--- src/rtl/sync_pulse_toggle_src_pkg.sv ---
// Shared types and helpers for the pulse-to-toggle CDC launcher.
// Holds the FSM state encoding and the pending-counter saturation value.
package sync_pulse_toggle_src_pkg;

    typedef enum logic [0:0] {
        IDLE     = 1'b0,
        WAIT_ACK = 1'b1
    } state_t;

    // All-ones value of a counter of the given width (saturation point).
    function automatic logic [31:0] cntFull(input int unsigned width);
        return (32'd1 << width) - 32'd1;
    endfunction

endpackage

--- src/rtl/sync_ack_2ff.sv ---
// Generic two-flop synchronizer into sCLK; the first stage absorbs metastability.
// The reset value is a parameter so it can track the far side's initial level.
module sync_ack_2ff #(
    parameter logic init = 1'b0
) (
    input  logic sCLK,
    input  logic sRST,
    input  logic dIN,
    output logic sOUT
);

    logic stage1_r;

    // Two-stage capture of the asynchronous input.
    always_ff @(posedge sCLK or negedge sRST) begin
        if (!sRST) begin
            stage1_r <= init;
            sOUT     <= init;
        end else begin
            stage1_r <= dIN;
            sOUT     <= stage1_r;
        end
    end

endmodule

--- src/rtl/sync_pulse_toggle_src.sv ---
// Source side of a toggle-based pulse crossing: queues event pulses and
// launches each as a request toggle, waiting for the matching ack toggle.
module sync_pulse_toggle_src
    import sync_pulse_toggle_src_pkg::*;
#(
    parameter logic        init      = 1'b0,
    parameter int unsigned CNT_WIDTH = 4
) (
    input  logic                 sCLK,
    input  logic                 sRST,
    input  logic                 sPULSE_IN,
    input  logic                 sCLR_OVF,
    input  logic                 dACK_IN,
    output logic                 sREQ_OUT,
    output logic                 sEN_OUT,
    output logic                 sRDY,
    output logic [CNT_WIDTH-1:0] sPENDING,
    output logic                 sOVF
);

    localparam logic [CNT_WIDTH-1:0] CNT_FULL = CNT_WIDTH'(cntFull(CNT_WIDTH));
    localparam logic [CNT_WIDTH-1:0] CNT_ZERO = {CNT_WIDTH{1'b0}};
    localparam logic [CNT_WIDTH-1:0] CNT_ONE  = CNT_WIDTH'(32'd1);

    state_t               state_r;
    logic                 ackS2_s;
    logic                 launch_s;
    logic                 ovfSet_s;
    logic [CNT_WIDTH-1:0] cntNext_s;

    sync_ack_2ff #(
        .init (init)
    ) u_ackSync (
        .sCLK (sCLK),
        .sRST (sRST),
        .dIN  (dACK_IN),
        .sOUT (ackS2_s)
    );

    // Launch decision and next pending count; a pulse that coincides with a
    // launch either replaces the counter's event or is itself launched.
    always_comb begin
        launch_s  = 1'b0;
        ovfSet_s  = 1'b0;
        cntNext_s = sPENDING;
        if (state_r == IDLE) begin
            launch_s = sPULSE_IN || (sPENDING != CNT_ZERO);
        end else begin
            launch_s = 1'b0;
        end
        if (sPULSE_IN && !launch_s) begin
            if (sPENDING == CNT_FULL) begin
                ovfSet_s = 1'b1;
            end else begin
                cntNext_s = sPENDING + CNT_ONE;
            end
        end else if (launch_s && !sPULSE_IN) begin
            cntNext_s = sPENDING - CNT_ONE;
        end else begin
            cntNext_s = sPENDING;
        end
    end

    // Handshake FSM with registered request, load strobe, counter and flag.
    always_ff @(posedge sCLK or negedge sRST) begin
        if (!sRST) begin
            state_r  <= IDLE;
            sREQ_OUT <= init;
            sEN_OUT  <= 1'b0;
            sPENDING <= CNT_ZERO;
            sOVF     <= 1'b0;
        end else begin
            sEN_OUT  <= 1'b0;
            sPENDING <= cntNext_s;
            if (ovfSet_s) begin
                sOVF <= 1'b1;
            end else if (sCLR_OVF) begin
                sOVF <= 1'b0;
            end
            case (state_r)
                IDLE: begin
                    if (launch_s) begin
                        sREQ_OUT <= ~sREQ_OUT;
                        sEN_OUT  <= 1'b1;
                        state_r  <= WAIT_ACK;
                    end
                end
                WAIT_ACK: begin
                    if (ackS2_s == sREQ_OUT) begin
                        state_r <= IDLE;
                    end
                end
                default: begin
                    state_r <= IDLE;
                end
            endcase
        end
    end

    assign sRDY = (state_r == IDLE) && (sPENDING == CNT_ZERO);

endmodule
--- config.mk ---
export PLATFORM = asap7
export DESIGN_NAME = sync_pulse_toggle_src
export DESIGN_NICKNAME = d
export VERILOG_FILES = /design/src/rtl/sync_pulse_toggle_src_pkg.sv /design/src/rtl/sync_ack_2ff.sv /design/src/rtl/sync_pulse_toggle_src.sv
export SDC_FILE = /design/constraint.sdc
export NUM_CORES = 1
export LEC_CHECK = 0
export BUFFER_PORTS_ARGS = -buffer_cell BUFx2_ASAP7_75t_R
export CAP_MARGIN = 20
export CORE_AREA = 1 1 5.1 5.3
export CORNER = BC
export DETAILED_ROUTE_END_ITERATION = 10
export DIE_AREA = 0 0 6.1 6.3
export GPL_TIMING_DRIVEN = 0
export PLACE_DENSITY = 0.73
export SYNTH_ARGS = -nofsm -noshare
export SYNTH_HDL_FRONTEND = slang
export SYNTH_HIERARCHICAL = 1
export SYNTH_MINIMUM_KEEP_SIZE = 0
export SYNTH_SLANG_ARGS = --single-unit
--- constraint.sdc ---
# times in ps, capacitances in fF
create_clock -name sCLK -period 240 [get_ports sCLK]
set_input_delay 48 -clock sCLK [delete_from_list [all_inputs] [get_ports sCLK]]
set_output_delay 48 -clock sCLK [all_outputs]
set_load 0.5 [all_outputs]
Word-level counts from Yosys, hierarchy flattened
Cells that the tools add are included.

word-level totals
  register bits = 10
  input port bits = 5
  word-level logic and storage cells = 38

cells by class
  $add $sub $neg = 2
  equal/unequal tests = 3
  mux-type cells = 12
  bitwise operators = 2
  reductions and logical operators = 12

operators with widths
  kind                 number
  $mux 4               3
  $mux 1               8
  $add 4x1->4 const B  1
  $eq 4x4->1 const B   1
  $logic_not 4->1      1
  $reduce_and 2->1     2
  $reduce_bool 2->1    2
  $reduce_bool 4->1    1
  $sub 4x1->4 const B  1
  $logic_and 1x1->1    3
  $logic_not 1->1      2
  $ne 2x2->1 const B   1
  $not 1->1            2
  $pmux 1 s2           1
  $eq 1x1->1           1
  $logic_or 1x1->1     1

Longest topological paths before layout
Gate-level depths: netlist of the first run.

  depth in word-level cells = 7
  mapped depth = 7
  depth with buffers taken out = 7

Modules after synthesis
Netlist of the first run, hierarchy kept.

by module, submodules not included
  module                 instances  cells an instance  area an instance (µm²)  sequential area each (µm²)
  sync_pulse_toggle_src  1          46                 6.751                   3.033
  sync_ack_2ff           1          5                  0.948                   0.758

Least setup slack after synthesis of the first run
No wires, ideal clock.

  path type = register to register
  from = register state_r
  to = register sPENDING[1]
  setup time = 14.7 ps
  arrival = 181.5 ps
  slack = 43.9 ps
  cell stages (with the launch flop) = 8
  path buffers = 0
  period minus slack after synthesis = 196.1 ps
  path through = DFFASRHQNx1 > INVx1 > AND2x2 > INVx1 > FAx1 > AND4x1 > AOI21x1 > OA21x2

between the ends
  word-level cells in the longest chain between the ends = 5
  elaborated cells on any way between the ends = 8
  those cells by class = 1 x eq/ne; 2 x mux; 5 x reduce/logical

ends and longest elaborated chain
  item                                                              line                         source
  start, declared                                                   sync_pulse_toggle_src.sv:25  state_t state_r;
  start signal, assigned                                            sync_pulse_toggle_src.sv:67  state_r <= IDLE;
  start signal, assigned                                            sync_pulse_toggle_src.sv:85  state_r <= WAIT_ACK;
  start signal, assigned                                            sync_pulse_toggle_src.sv:90  state_r <= IDLE;
  $mux 1 (*)                                                        sync_pulse_toggle_src.sv:46  if (state_r == IDLE) begin
  $logic_not 1->1                                                   sync_pulse_toggle_src.sv:51  if (sPULSE_IN && !launch_s) begin
  $logic_and 1x1->1                                                 sync_pulse_toggle_src.sv:51
  $ne 2x2->1 (no line) / $reduce_bool 2->1 (equally long branches)  -
  $reduce_and 2->1 (no line)                                        -
  end signal, assigned                                              sync_pulse_toggle_src.sv:74  sPENDING <= cntNext_s;
  end, declared                                                     sync_pulse_toggle_src.sv:17  output logic [CNT_WIDTH-1:0] sPENDING,

Mark *: on every way between the ends. The rest lies on a longest branch, timed or not.
A chain may end at the register's enable or synchronous reset.

Worst setup path in the final report of the first run
  from = register sPENDING[0]
  to = output sRDY

between the ends
  word-level cells in the longest chain between the ends = 2

ends and longest elaborated chain
  item               line                          source
  $logic_not 4->1    sync_pulse_toggle_src.sv:100  assign sRDY = (state_r == IDLE) && (sPENDING == CNT_ZERO);
  $logic_and 1x1->1  sync_pulse_toggle_src.sv:100
  end, declared      sync_pulse_toggle_src.sv:16   output logic sRDY,

Every way passes these cells.

==> run metrics, run 1 <==
Yosys Warn Count 33; RSZ-0062 raised after global routing no; static leakage ~5.0 nW; fraction of layout cells with a size suffix above 1 0.4267; Sink Count 10; CTS Buf Count 3; postcts setup bufs 0; most frequent cell after synthesis DFFASRHQNx1; Worst Path Required 192 ps; CP endpoint sRDY; Rows 15; H-tree depth 1; Core ar. 16.40 sq um; flops & latches, synth 10; hold bufs inserted after CTS 0; hold violation count in the final report 0; Least-Margin Pin Slew 50.36 ps; NumNets Final 82; vias in the first global route 468; Critical Path Sink Type output pin; DR DRC count 0; power per cell area 34780 mW/mm^2; drt pass-1 iters 1; Post-Syn Area per Cell 0.1509 sq um; Tcrit/Tclk final 0.8806; Post-Place Cells 101; All-Layer GR Usage 0.03939; Slew Limit Fails 0; Main synth FF type DFFASRHQNx1; Filler cells 102; CP Launch Point sPENDING[0]$_DFFE_PN0P_; r2r startpoint state_r$_DFF_PN0_; via/cell ratio 4.829; most used standard cells in the synthesized netlist DFFASRHQNx1, INVx1, INVx3, AND3x1, OAI21x1; mapped cell area 7.698 sq um; Post-synth ARST share 1.000; M4 wire length 12 microns; DIE WIDTH slightly above 6 microns; max cap viols 0; area share of the leading cell type in the synthesized netlist 0.4924; IR drop worst, VDD 7.048 mV; outcome finished clean; total grt overflow 0; Unique masters post-synth 23; worst skew pair latency about 29 ps; largest net degree at the start of global routing 11; drt total wl 109 microns; # setup viols final 0; Wirelength per Cell 1.038 microns; global placer's final weighted congestion 0.4945; HP Class primary input to async pin; reg-to-reg endpoint sPENDING[1]$_DFFE_PN0P_; clock skew roughly 1.8 ps; largest fanout on the critical path 5; DRT iter0 DRCs 0; Seq/Total Area, Yosys 0.4924; min Tclk post-route roughly 210 ps; die height 6.300 microns; M3 routed WL a little over 50 microns; Final Util 0.6213; Crit Path Category flip-flop to output pin; worst path arrival time 163 ps; IO Count 13; HPWL Detailed 90.10 microns; CTS tree built; Max clock buf depth 2; antenna-violating nets left 0; vias 507; flop-to-flop setup slack 29 ps; startpoint types flip-flop; Inserted Diodes 0; Worst-path clk slew between 10 and 15 ps; top cells by area, synth DFFASRHQNx1, INVx1, OAI21x1, XNOR2x1, INVx3; WL M2 42 microns; setup total negative slack 0 ps; CTS resizes 0; Reg2Reg Depth 7; synthesized instance count 51; Die ar. 38.43 sq um; Finished Layout Cells ~110; I/O Buffers 12; maximum clock rate 4732 MHz; Worst slew margin 0.8426; area grow syn2layout 32.39%; Initial Utilization 0.4693; cell taking the most area after synthesis DFFASRHQNx1; CTS root buf BUFx2; first-pass GRT wire length 189 microns
critical path, stage by stage (launching register included):
cell and delay, ps:
DFFASRHQNx1 61, INVx4 10, OR4x2 39, NOR2x1 9
BUFx2 13
layout make-up:
type / instances / area (sq um) / share of cell area
Tap cell: 30 / 0.8748 / 0.08584
Timing Repair Buffer: 12 / 0.8748 / 0.08584
Inverter: 14 / 0.7873 / 0.07725
Sequential cell: 10 / 3.791 / 0.3720
Tie cell: 10 / 0.4374 / 0.04292
Multi-Input combinational cell: 25 / 3.033 / 0.2976
Clock buffer: 4 / 0.3937 / 0.03863
logic make-up after synthesis:
| group | count (synthesis) | synth area share |
|---|---|---|
| AO/OA/AOI/OAI | 9 | 0.1402 |
| XOR/XNOR | 4 | 0.08712 |
| adder cells (fa/ha/maj) | 1 | 0.02652 |
| buffers and inverters | 14 | 0.1023 |
| flip-flops | 10 | 0.4924 |
| other | 2 | 0.01136 |
| AND/OR/NAND/NOR | 11 | 0.1402 |
how the worst min path moves through the flow:
| stage | start | slack [ps] | cells past startpoint | endpoint |
|---|---|---|---|---|
| floorplan | sRST | 31 | 0 | sEN_OUT$_DFF_PN0_ |
| global placement | u_ackSync/stage1_r$_DFF_PN0_ | 35 | 1 | u_ackSync/sOUT$_DFF_PN0_ |
| detailed placement | u_ackSync/stage1_r$_DFF_PN0_ | 35 | 1 | u_ackSync/sOUT$_DFF_PN0_ |
| CTS | dACK_IN | 17 | 1 | u_ackSync/stage1_r$_DFF_PN0_ |
| global route | dACK_IN | 16 | 1 | u_ackSync/stage1_r$_DFF_PN0_ |
| finish | sRST | 17 | 1 | sPENDING[0]$_DFFE_PN0P_ |
where the power goes:
group,switching [mW],total [mW],internal (mW)
combinational,0.0714,0.165,0.0938
sequential,0.0357,0.133,0.0971
clock,0.0211,0.0565,0.0353
total,0.128,0.354,0.226
layout by cell type (no fill, tap or decap), types with 2 or more instances in the layout:
cell / n
OAI21x1: 3
INVx1: 8
TIEHIx1: 10
OA21x2: 2
DFFASRHQNx1: 10
BUFx2: 15
OR4x2: 2
AND3x1: 3
AND2x2: 2
XNOR2x1: 2
INVx3: 4
stage by stage:
| step | setup slack, ps | area (sq um) | hold slack, ps | power, mW |
|---|---|---|---|---|
| after CTS | 27.57 | 10.19 | 16.83 | 0.3573 |
| after global placement | 31.90 | 9.798 | 34.55 | 0.2998 |
| after floorplan | 43.87 | 8.048 | 31.10 | 0.2650 |
| after detailed placement | 31.25 | 9.798 | 35.37 | 0.3012 |
| after global routing | 22.00 | 10.19 | 15.88 | 0.3678 |
| final | 28.65 | 10.19 | 17.23 | 0.3545 |
sequential cells by signal (all words and copies together) (netlist names):
| name | flops |
|---|---|
| sEN_OUT | 1 |
| sOVF | 1 |
| sPENDING | 4 |
| sREQ_OUT | 1 |
| state_r | 1 |
| u_ackSync/sOUT | 1 |
| u_ackSync/stage1_r | 1 |
metal layers:
| metal | GRT usage | part of all wire | vias up |
|---|---|---|---|
| M1 | - | - | 193 |
| M2 | 0.08046 | 0.39 | 271 |
| M3 | 0.07567 | 0.47 | 35 |
| M4 | 0.03096 | 0.11 | 8 |
| M5 | 0.007617 | 0.018 | 0 |
| M6 | 0 | 0 | 0 |
| M7 | 0 | 0 | - |
(Power assumes the default switching activity.)
==> run 2: changes to the inputs <==
PLACE_DENSITY = 0.69   (was 0.73)
==> run metrics, run 2 (same netlist as run 1, synthesis figures left out) <==
outcome finished clean (unchanged); M3 routed WL 60 microns (was 51 microns); HPWL Detailed 95.40 microns (was 90.10 microns); CTS resizes 0 (unchanged); drt total wl 114 microns (was 109 microns); Biggest register sPENDING (unchanged); Reg2Reg Depth 7 (unchanged); IR drop worst, VDD 7.375 mV (was 7.048 mV); CTS root buf BUFx2 (unchanged); IO Count 13 (unchanged); maximum clock rate 4708 MHz (was 4732 MHz); Slew Limit Fails 0 (unchanged); area grow syn2layout 32.39% (unchanged); Initial Utilization 0.4693 (unchanged); die height 6.300 microns (unchanged); commonest cells after routing, fill and taps aside BUFx2, DFFASRHQNx1, TIEHIx1 (unchanged); Crit Path Category flip-flop to output pin (unchanged); Core ar. 16.40 sq um (unchanged); clock skew 1.801 ps (was 1.776 ps); DR DRC count 0 (unchanged); Filler cells 92 (was 102); worst skew pair latency 29 ps (about the same); power per cell area 34900 mW/mm^2 (was 34780 mW/mm^2); Worst slew margin 0.8379 (was 0.8426); DIE WIDTH 6.100 microns (unchanged); NumNets Final 82 (unchanged); Critical Path Sink Type output pin (unchanged); CTS Buf Count 3 (unchanged); antenna-violating nets left 0 (unchanged); Multi-input gate area 3.033 sq um (unchanged); flop-to-flop setup slack 30 ps (was 29 ps); hold bufs inserted after CTS 0 (unchanged); Die ar. 38.43 sq um (unchanged); DRT iter0 DRCs 2 (was 0); static leakage 4.989 nW (unchanged); r2r startpoint state_r$_DFF_PN0_ (unchanged); reg-to-reg endpoint sPENDING[1]$_DFFE_PN0P_ (unchanged); I/O Buffers 12 (unchanged); vias 509 (was 507); HP Class primary input to async pin (unchanged); Placement Setup Slack 31.22 ps (was 31.25 ps); worst path arrival time 164 ps (was 163 ps); Tcrit/Tclk final 0.8850 (was 0.8806); vias in the first global route 533 (was 468); setup total negative slack 0 ps (unchanged); Sink Count 10 (unchanged); min Tclk post-route 212.4 ps (was 211.3 ps); CTS tree built (unchanged); register area 3.791 sq um (unchanged); cells along the critical path INVx4 > OR4x2 > NOR2x1 > BUFx2 (unchanged); max cap viols 0 (unchanged); # setup viols final 0 (unchanged); Worst-path clk slew 14 ps (about the same); postcts setup bufs 0 (unchanged); H-tree depth 1 (unchanged); Inserted Diodes 0 (unchanged); first-pass GRT wire length 212 microns (was 189 microns); RSZ-0062 raised after global routing no (unchanged); Max clock buf depth 2 (unchanged); Largest register FFs 4 (unchanged); WL M2 37 microns (was 42 microns); CP peak stage delay 61 ps (about the same); Least-Margin Pin Slew 51.88 ps (was 50.36 ps); total grt overflow 0 (unchanged); Final Power 355.7 uW (was 354.5 uW); fraction of layout cells with a size suffix above 1 0.4267 (unchanged); All-Layer GR Usage 0.04502 (was 0.03939); largest net degree at the start of global routing 11 (unchanged); Wirelength per Cell 1.086 microns (was 1.038 microns); hold violation count in the final report 0 (unchanged); slowest CP cell DFFASRHQNx1 (unchanged); via/cell ratio 4.848 (was 4.829); M4 wire length 11 microns (was 12 microns); most common cell after layout, fill and taps aside BUFx2 (unchanged); largest fanout on the critical path 5 (unchanged); setup ws final 27.60 ps (was 28.65 ps); Worst Path Required 192 ps (about the same); drt pass-1 iters 2 (was 1); global placer's final weighted congestion 0.4866 (was 0.4945); Rows 15 (unchanged); startpoint types flip-flop (unchanged)
==> run 2: cell counts in the layout (fill, tap and decap cells not counted) <==
Identical to the previous run, type by type.
==> run 2: how the worst max path moves through the flow <==
stage	cells after the start	start	to	slack, ps
after floorplan	7	state_r$_DFF_PN0_	sPENDING[1]$_DFFE_PN0P_	44
after global placement	7	state_r$_DFF_PN0_	sPENDING[1]$_DFFE_PN0P_	31
after detailed placement	7	state_r$_DFF_PN0_	sPENDING[1]$_DFFE_PN0P_	31
after CTS	4	sPENDING[0]$_DFFE_PN0P_	sRDY	27
after global routing	7	state_r$_DFF_PN0_	sPENDING[1]$_DFFE_PN0P_	21
final	4	sPENDING[0]$_DFFE_PN0P_	sRDY	28
==> run 2: critical path: cells and delay by family, from the launching register on <==
kind                   cells  cell delay, ps
flip-flops                 1              61
AND/OR/NAND/NOR            2              49
buffers and inverters      2              24
==> run 2: power breakdown <==
group / total, mW / internal (mW) / leakage [nW] / switching [mW]
Sequential: 0.133 / 0.0971 / 1.19 / 0.0360
Combinational: 0.166 / 0.0939 / 3.52 / 0.0724
Clock: 0.0562 / 0.0353 / 0.283 / 0.0209
Total: 0.356 / 0.226 / 4.99 / 0.129
==> run 2: cell type report <==
class / count / share of cell area
Sequential cell: 10 / 0.3720
Multi-Input combinational cell: 25 / 0.2976
Timing Repair Buffer: 12 / 0.08584
Tap cell: 30 / 0.08584
Inverter: 14 / 0.07725
Tie cell: 10 / 0.04292
Clock buffer: 4 / 0.03863
==> run 2: per-stage QoR <==
stage | std cells | instance area (sq um) | hold WS (ps) | utilization
CTS | 105 | 10.19 | 16.50 | 0.6213
finish | 105 | 10.19 | 16.97 | 0.6213
detailed placement | 101 | 9.798 | 34.84 | 0.5973
floorplan | 59 | 8.048 | 31.10 | -
global placement | 101 | 9.798 | 34.40 | 0.5973
global route | 105 | 10.19 | 15.71 | 0.6213
==> run 2: metal layers <==
| metal | track usage | vias to the layer above | part of all wire |
|---|---|---|---|
| M7 | 0 | - | 0 |
| M6 | 0 | 0 | 0 |
| M3 | 0.09032 | 29 | 0.53 |
| M4 | 0.02982 | 12 | 0.096 |
| M2 | 0.08604 | 275 | 0.32 |
| M5 | 0.01523 | 0 | 0.035 |
| M1 | - | 193 | - |
==> run 3: changes to the inputs <==
ABC_AREA = 1   (was unset)
CELL_PAD_IN_SITES_DETAIL_PLACEMENT = 1   (was unset)
CELL_PAD_IN_SITES_GLOBAL_PLACEMENT = 1   (was unset)
CORE_AREA = unset   (was 1 1 5.1 5.3)
CORE_UTILIZATION = 42   (was unset)
DIE_AREA = unset   (was 0 0 6.1 6.3)
PLACE_DENSITY = 0.75   (was 0.69)
==> run metrics, run 3 <==
outcome finished clean (unchanged); area share of the leading cell type in the synthesized netlist 0.4377 (was 0.4924); setup ws final 40.92 ps (was 27.60 ps); commonest cells after routing, fill and taps aside BUFx2, INVx1, DFFASRHQNx1, TIEHIx1, NAND2x1 (was BUFx2, DFFASRHQNx1, TIEHIx1); HP Class primary input to flip-flop (was primary input to async pin); Largest register FFs 4 (unchanged); Initial Utilization 0.4473 (was 0.4693); cell family with most CP delay flip-flops (unchanged); static leakage 5.152 nW (was 4.989 nW); largest net degree at the start of global routing 11 (unchanged); Post-Syn Area per Cell 0.1493 sq um (was 0.1509 sq um); Critical Path Sink Type output pin (unchanged); All-Layer GR Usage 0.04342 (was 0.04502); Worst Hold Depth 1; I/O Buffers 12 (unchanged); DIE WIDTH 6.540 microns (was 6.100 microns); Least-Margin Pin Slew 44.29 ps (was 51.88 ps); power per cell area 35940 mW/mm^2 (was 34900 mW/mm^2); most used standard cells in the synthesized netlist INVx1, DFFASRHQNx1, NAND2x1, NOR2x1, OAI21x1 (was DFFASRHQNx1, INVx1, INVx3, AND3x1, OAI21x1); Unique masters post-synth 19 (was 23); Yosys Warn Count 33 (unchanged); global placer's final weighted congestion 0.4803 (was 0.4866); # setup viols final 0 (unchanged); RSZ-0062 raised after global routing no (unchanged); CTS tree built (unchanged); Biggest register sPENDING (unchanged); Crit Path Category flip-flop to output pin (unchanged); Final Power 403.0 uW (was 355.7 uW); most frequent cell after synthesis INVx1 (was DFFASRHQNx1); r2r startpoint state_r$_DFF_PN0_ (unchanged); CP peak stage delay 57 ps (was 61 ps); Reg2Reg Depth 7 (unchanged); worst skew pair latency 29 ps (about the same); Sink Count 10 (unchanged); CTS resizes 0 (unchanged); Wirelength per Cell 1.061 microns (was 1.086 microns); Psw 165.2 uW (was 129.4 uW); Max clock buf depth 2 (unchanged); Pint 237.7 uW (was 226.3 uW); Slew Limit Fails 0 (unchanged); HP Start dACK_IN; Crit path buffers/inverters 1 (was 2); Worst slew margin 0.8616 (was 0.8379); Rows 16 (was 15); total grt overflow 0 (unchanged); Sw Share 0.4101 (was 0.3637); setup total negative slack 0 ps (unchanged); Main synth FF type DFFASRHQNx1 (unchanged); vias 506 (was 509); clock skew 1.415 ps (was 1.801 ps); cells along the critical path NAND2x1 > NOR2x1 > AND2x2 > BUFx2 (was INVx4 > OR4x2 > NOR2x1 > BUFx2); IO Count 13 (unchanged); IR drop worst, VDD 9.339 mV (was 7.375 mV); maximum clock rate 5023 MHz (was 4708 MHz); hold bufs inserted after CTS 0 (unchanged); Inserted Diodes 0 (unchanged); worst path arrival time 151 ps (was 164 ps); Placement Setup Slack 72.07 ps (was 31.22 ps); Reg power frac 0.327 (was 0.374); cell taking the most area after synthesis DFFASRHQNx1 (unchanged); top cells by area, synth DFFASRHQNx1, NAND2x1, INVx1, NOR3x1, XOR2x2 (was DFFASRHQNx1, INVx1, OAI21x1, XNOR2x1, INVx3); most common cell after layout, fill and taps aside BUFx2 (unchanged); Worst-path clk slew 15 ps (was 14 ps); HPWL Detailed 102.1 microns (was 95.40 microns); postcts setup bufs 0 (unchanged); flop-to-flop setup slack 71 ps (was 30 ps); area grow syn2layout 29.45% (was 32.39%); Final Util 0.5791 (was 0.6213); Hold EP u_ackSync/stage1_r$_DFF_PN0_; flops & latches, synth 10 (unchanged); first-pass GRT wire length 226 microns (was 212 microns); Gate power share 0.528 (was 0.468); DR DRC count 0 (unchanged); H-tree depth 1 (unchanged); Seq/Total Area, Yosys 0.4377 (was 0.4924); antenna-violating nets left 0 (unchanged); Die ar. 42.77 sq um (was 38.43 sq um); drt pass-1 iters 2 (unchanged); max cap viols 0 (unchanged); hold violation count in the final report 0 (unchanged); min Tclk post-route 199.1 ps (was 212.4 ps); Tcrit/Tclk final 0.8295 (was 0.8850); drt total wl 121 microns (was 114 microns); synthesized instance count 58 (was 51); CTS root buf BUFx2 (unchanged); DRT iter0 DRCs 2 (unchanged); slowest CP cell DFFASRHQNx1 (unchanged); reg-to-reg endpoint sPENDING[3]$_DFFE_PN0P_ (was sPENDING[1]$_DFFE_PN0P_); CTS Buf Count 3 (unchanged); Worst Path Required 192 ps (about the same); Core ar. 19.36 sq um (was 16.40 sq um); mapped cell area 8.661 sq um (was 7.698 sq um); Post-synth ARST share 1.000 (unchanged); NumNets Final 89 (was 82); largest fanout on the critical path 4 (was 5); die height 6.540 microns (was 6.300 microns); via/cell ratio 4.439 (was 4.848); startpoint types flip-flop (unchanged); fraction of layout cells with a size suffix above 1 0.3415 (was 0.4267); clock power share 0.144 (was 0.158); vias in the first global route 554 (was 533)
[run 3: cell types whose count changed in the layout (fill, tap and decap cells not counted), moves of 2 or more]
cell,delta
AND3x1,-3
AO21x1,+2
INVx1,+3
INVx3,-2
NAND2x1,+6
NAND2x2,+2
NOR2x1,+3
NOR3x1,+3
OA21x2,-2
OR4x2,-2
XNOR2x1,-2
XOR2x2,+2
[run 3: how the worst max path moves through the flow]
stage | startpoint | slack (ps) | depth (start not counted) | endpoint
floorplan | state_r$_DFF_PN0_ | 81 | 7 | sPENDING[3]$_DFFE_PN0P_
global placement | state_r$_DFF_PN0_ | 72 | 7 | sPENDING[3]$_DFFE_PN0P_
detailed placement | state_r$_DFF_PN0_ | 72 | 7 | sPENDING[3]$_DFFE_PN0P_
CTS | sPENDING[0]$_DFFE_PN0P_ | 40 | 4 | sRDY
global route | sPENDING[0]$_DFFE_PN0P_ | 34 | 4 | sRDY
finish | sPENDING[0]$_DFFE_PN0P_ | 41 | 4 | sRDY
[run 3: logic make-up after synthesis]
family                   after synthesis  share of synthesized area
buffers and inverters                 14                    0.08249
other                                  2                    0.01010
adder cells (fa/ha/maj)                1                    0.02357
XOR/XNOR                               5                    0.09428
AO/OA/AOI/OAI                          8                     0.1010
flip-flops                            10                     0.4377
AND/OR/NAND/NOR                       18                     0.2508
[run 3: stage by stage]
| step | std cells | instance area [sq um] | hold slack, ps |
|---|---|---|---|
| final | 114 | 11.21 | 16.20 |
| after CTS | 114 | 11.21 | 15.60 |
| after floorplan | 66 | 9.010 | 31.10 |
| after global routing | 114 | 11.21 | 13.99 |
| after detailed placement | 110 | 10.82 | 35.80 |
| after global placement | 110 | 10.82 | 34.40 |
[run 3: layout make-up]
class                      instances  area, sq um
tap                               32       0.9331
multi-input combinational         32        4.068
tie                               10       0.4374
inverter                          14       0.7144
timing repair buffer              12       0.8748
fill                             148        8.150
sequential                        10        3.791
clock buffer                       4       0.3937
[run 3: routing by layer]
| metal | GRT usage | vias up | routed length [microns] | share of wire |
|---|---|---|---|---|
| M6 | 0 | 0 | 0 | 0 |
| M4 | 0.01800 | 9 | 9 | 0.074 |
| M2 | 0.08265 | 272 | 44 | 0.36 |
| M3 | 0.08296 | 23 | 58 | 0.48 |
| M1 | - | 202 | - | - |
| M7 | 0 | - | 0 | 0 |
| M5 | 0.03074 | 0 | 8 | 0.066 |
[run 3: worst register-to-register path, stage by stage, from the launching register on]
cell and delay (ps):
DFFASRHQNx1 59, INVx4 14, NAND2x2 13, NOR2x2 11
NAND2x2 12, NAND3x2 23, NOR3x1 15, NOR2x1 9
[run 3: power groups by stage]
stage | Clock (mW) | Sequential [mW] | Combinational [mW]
after global placement | 0 | 0.134 | 0.213
after CTS | 0.0590 | 0.133 | 0.216
after detailed placement | 0 | 0.134 | 0.215
final | 0.0581 | 0.132 | 0.213
after floorplan | 0 | 0.131 | 0.178
after global routing | 0.0619 | 0.135 | 0.224
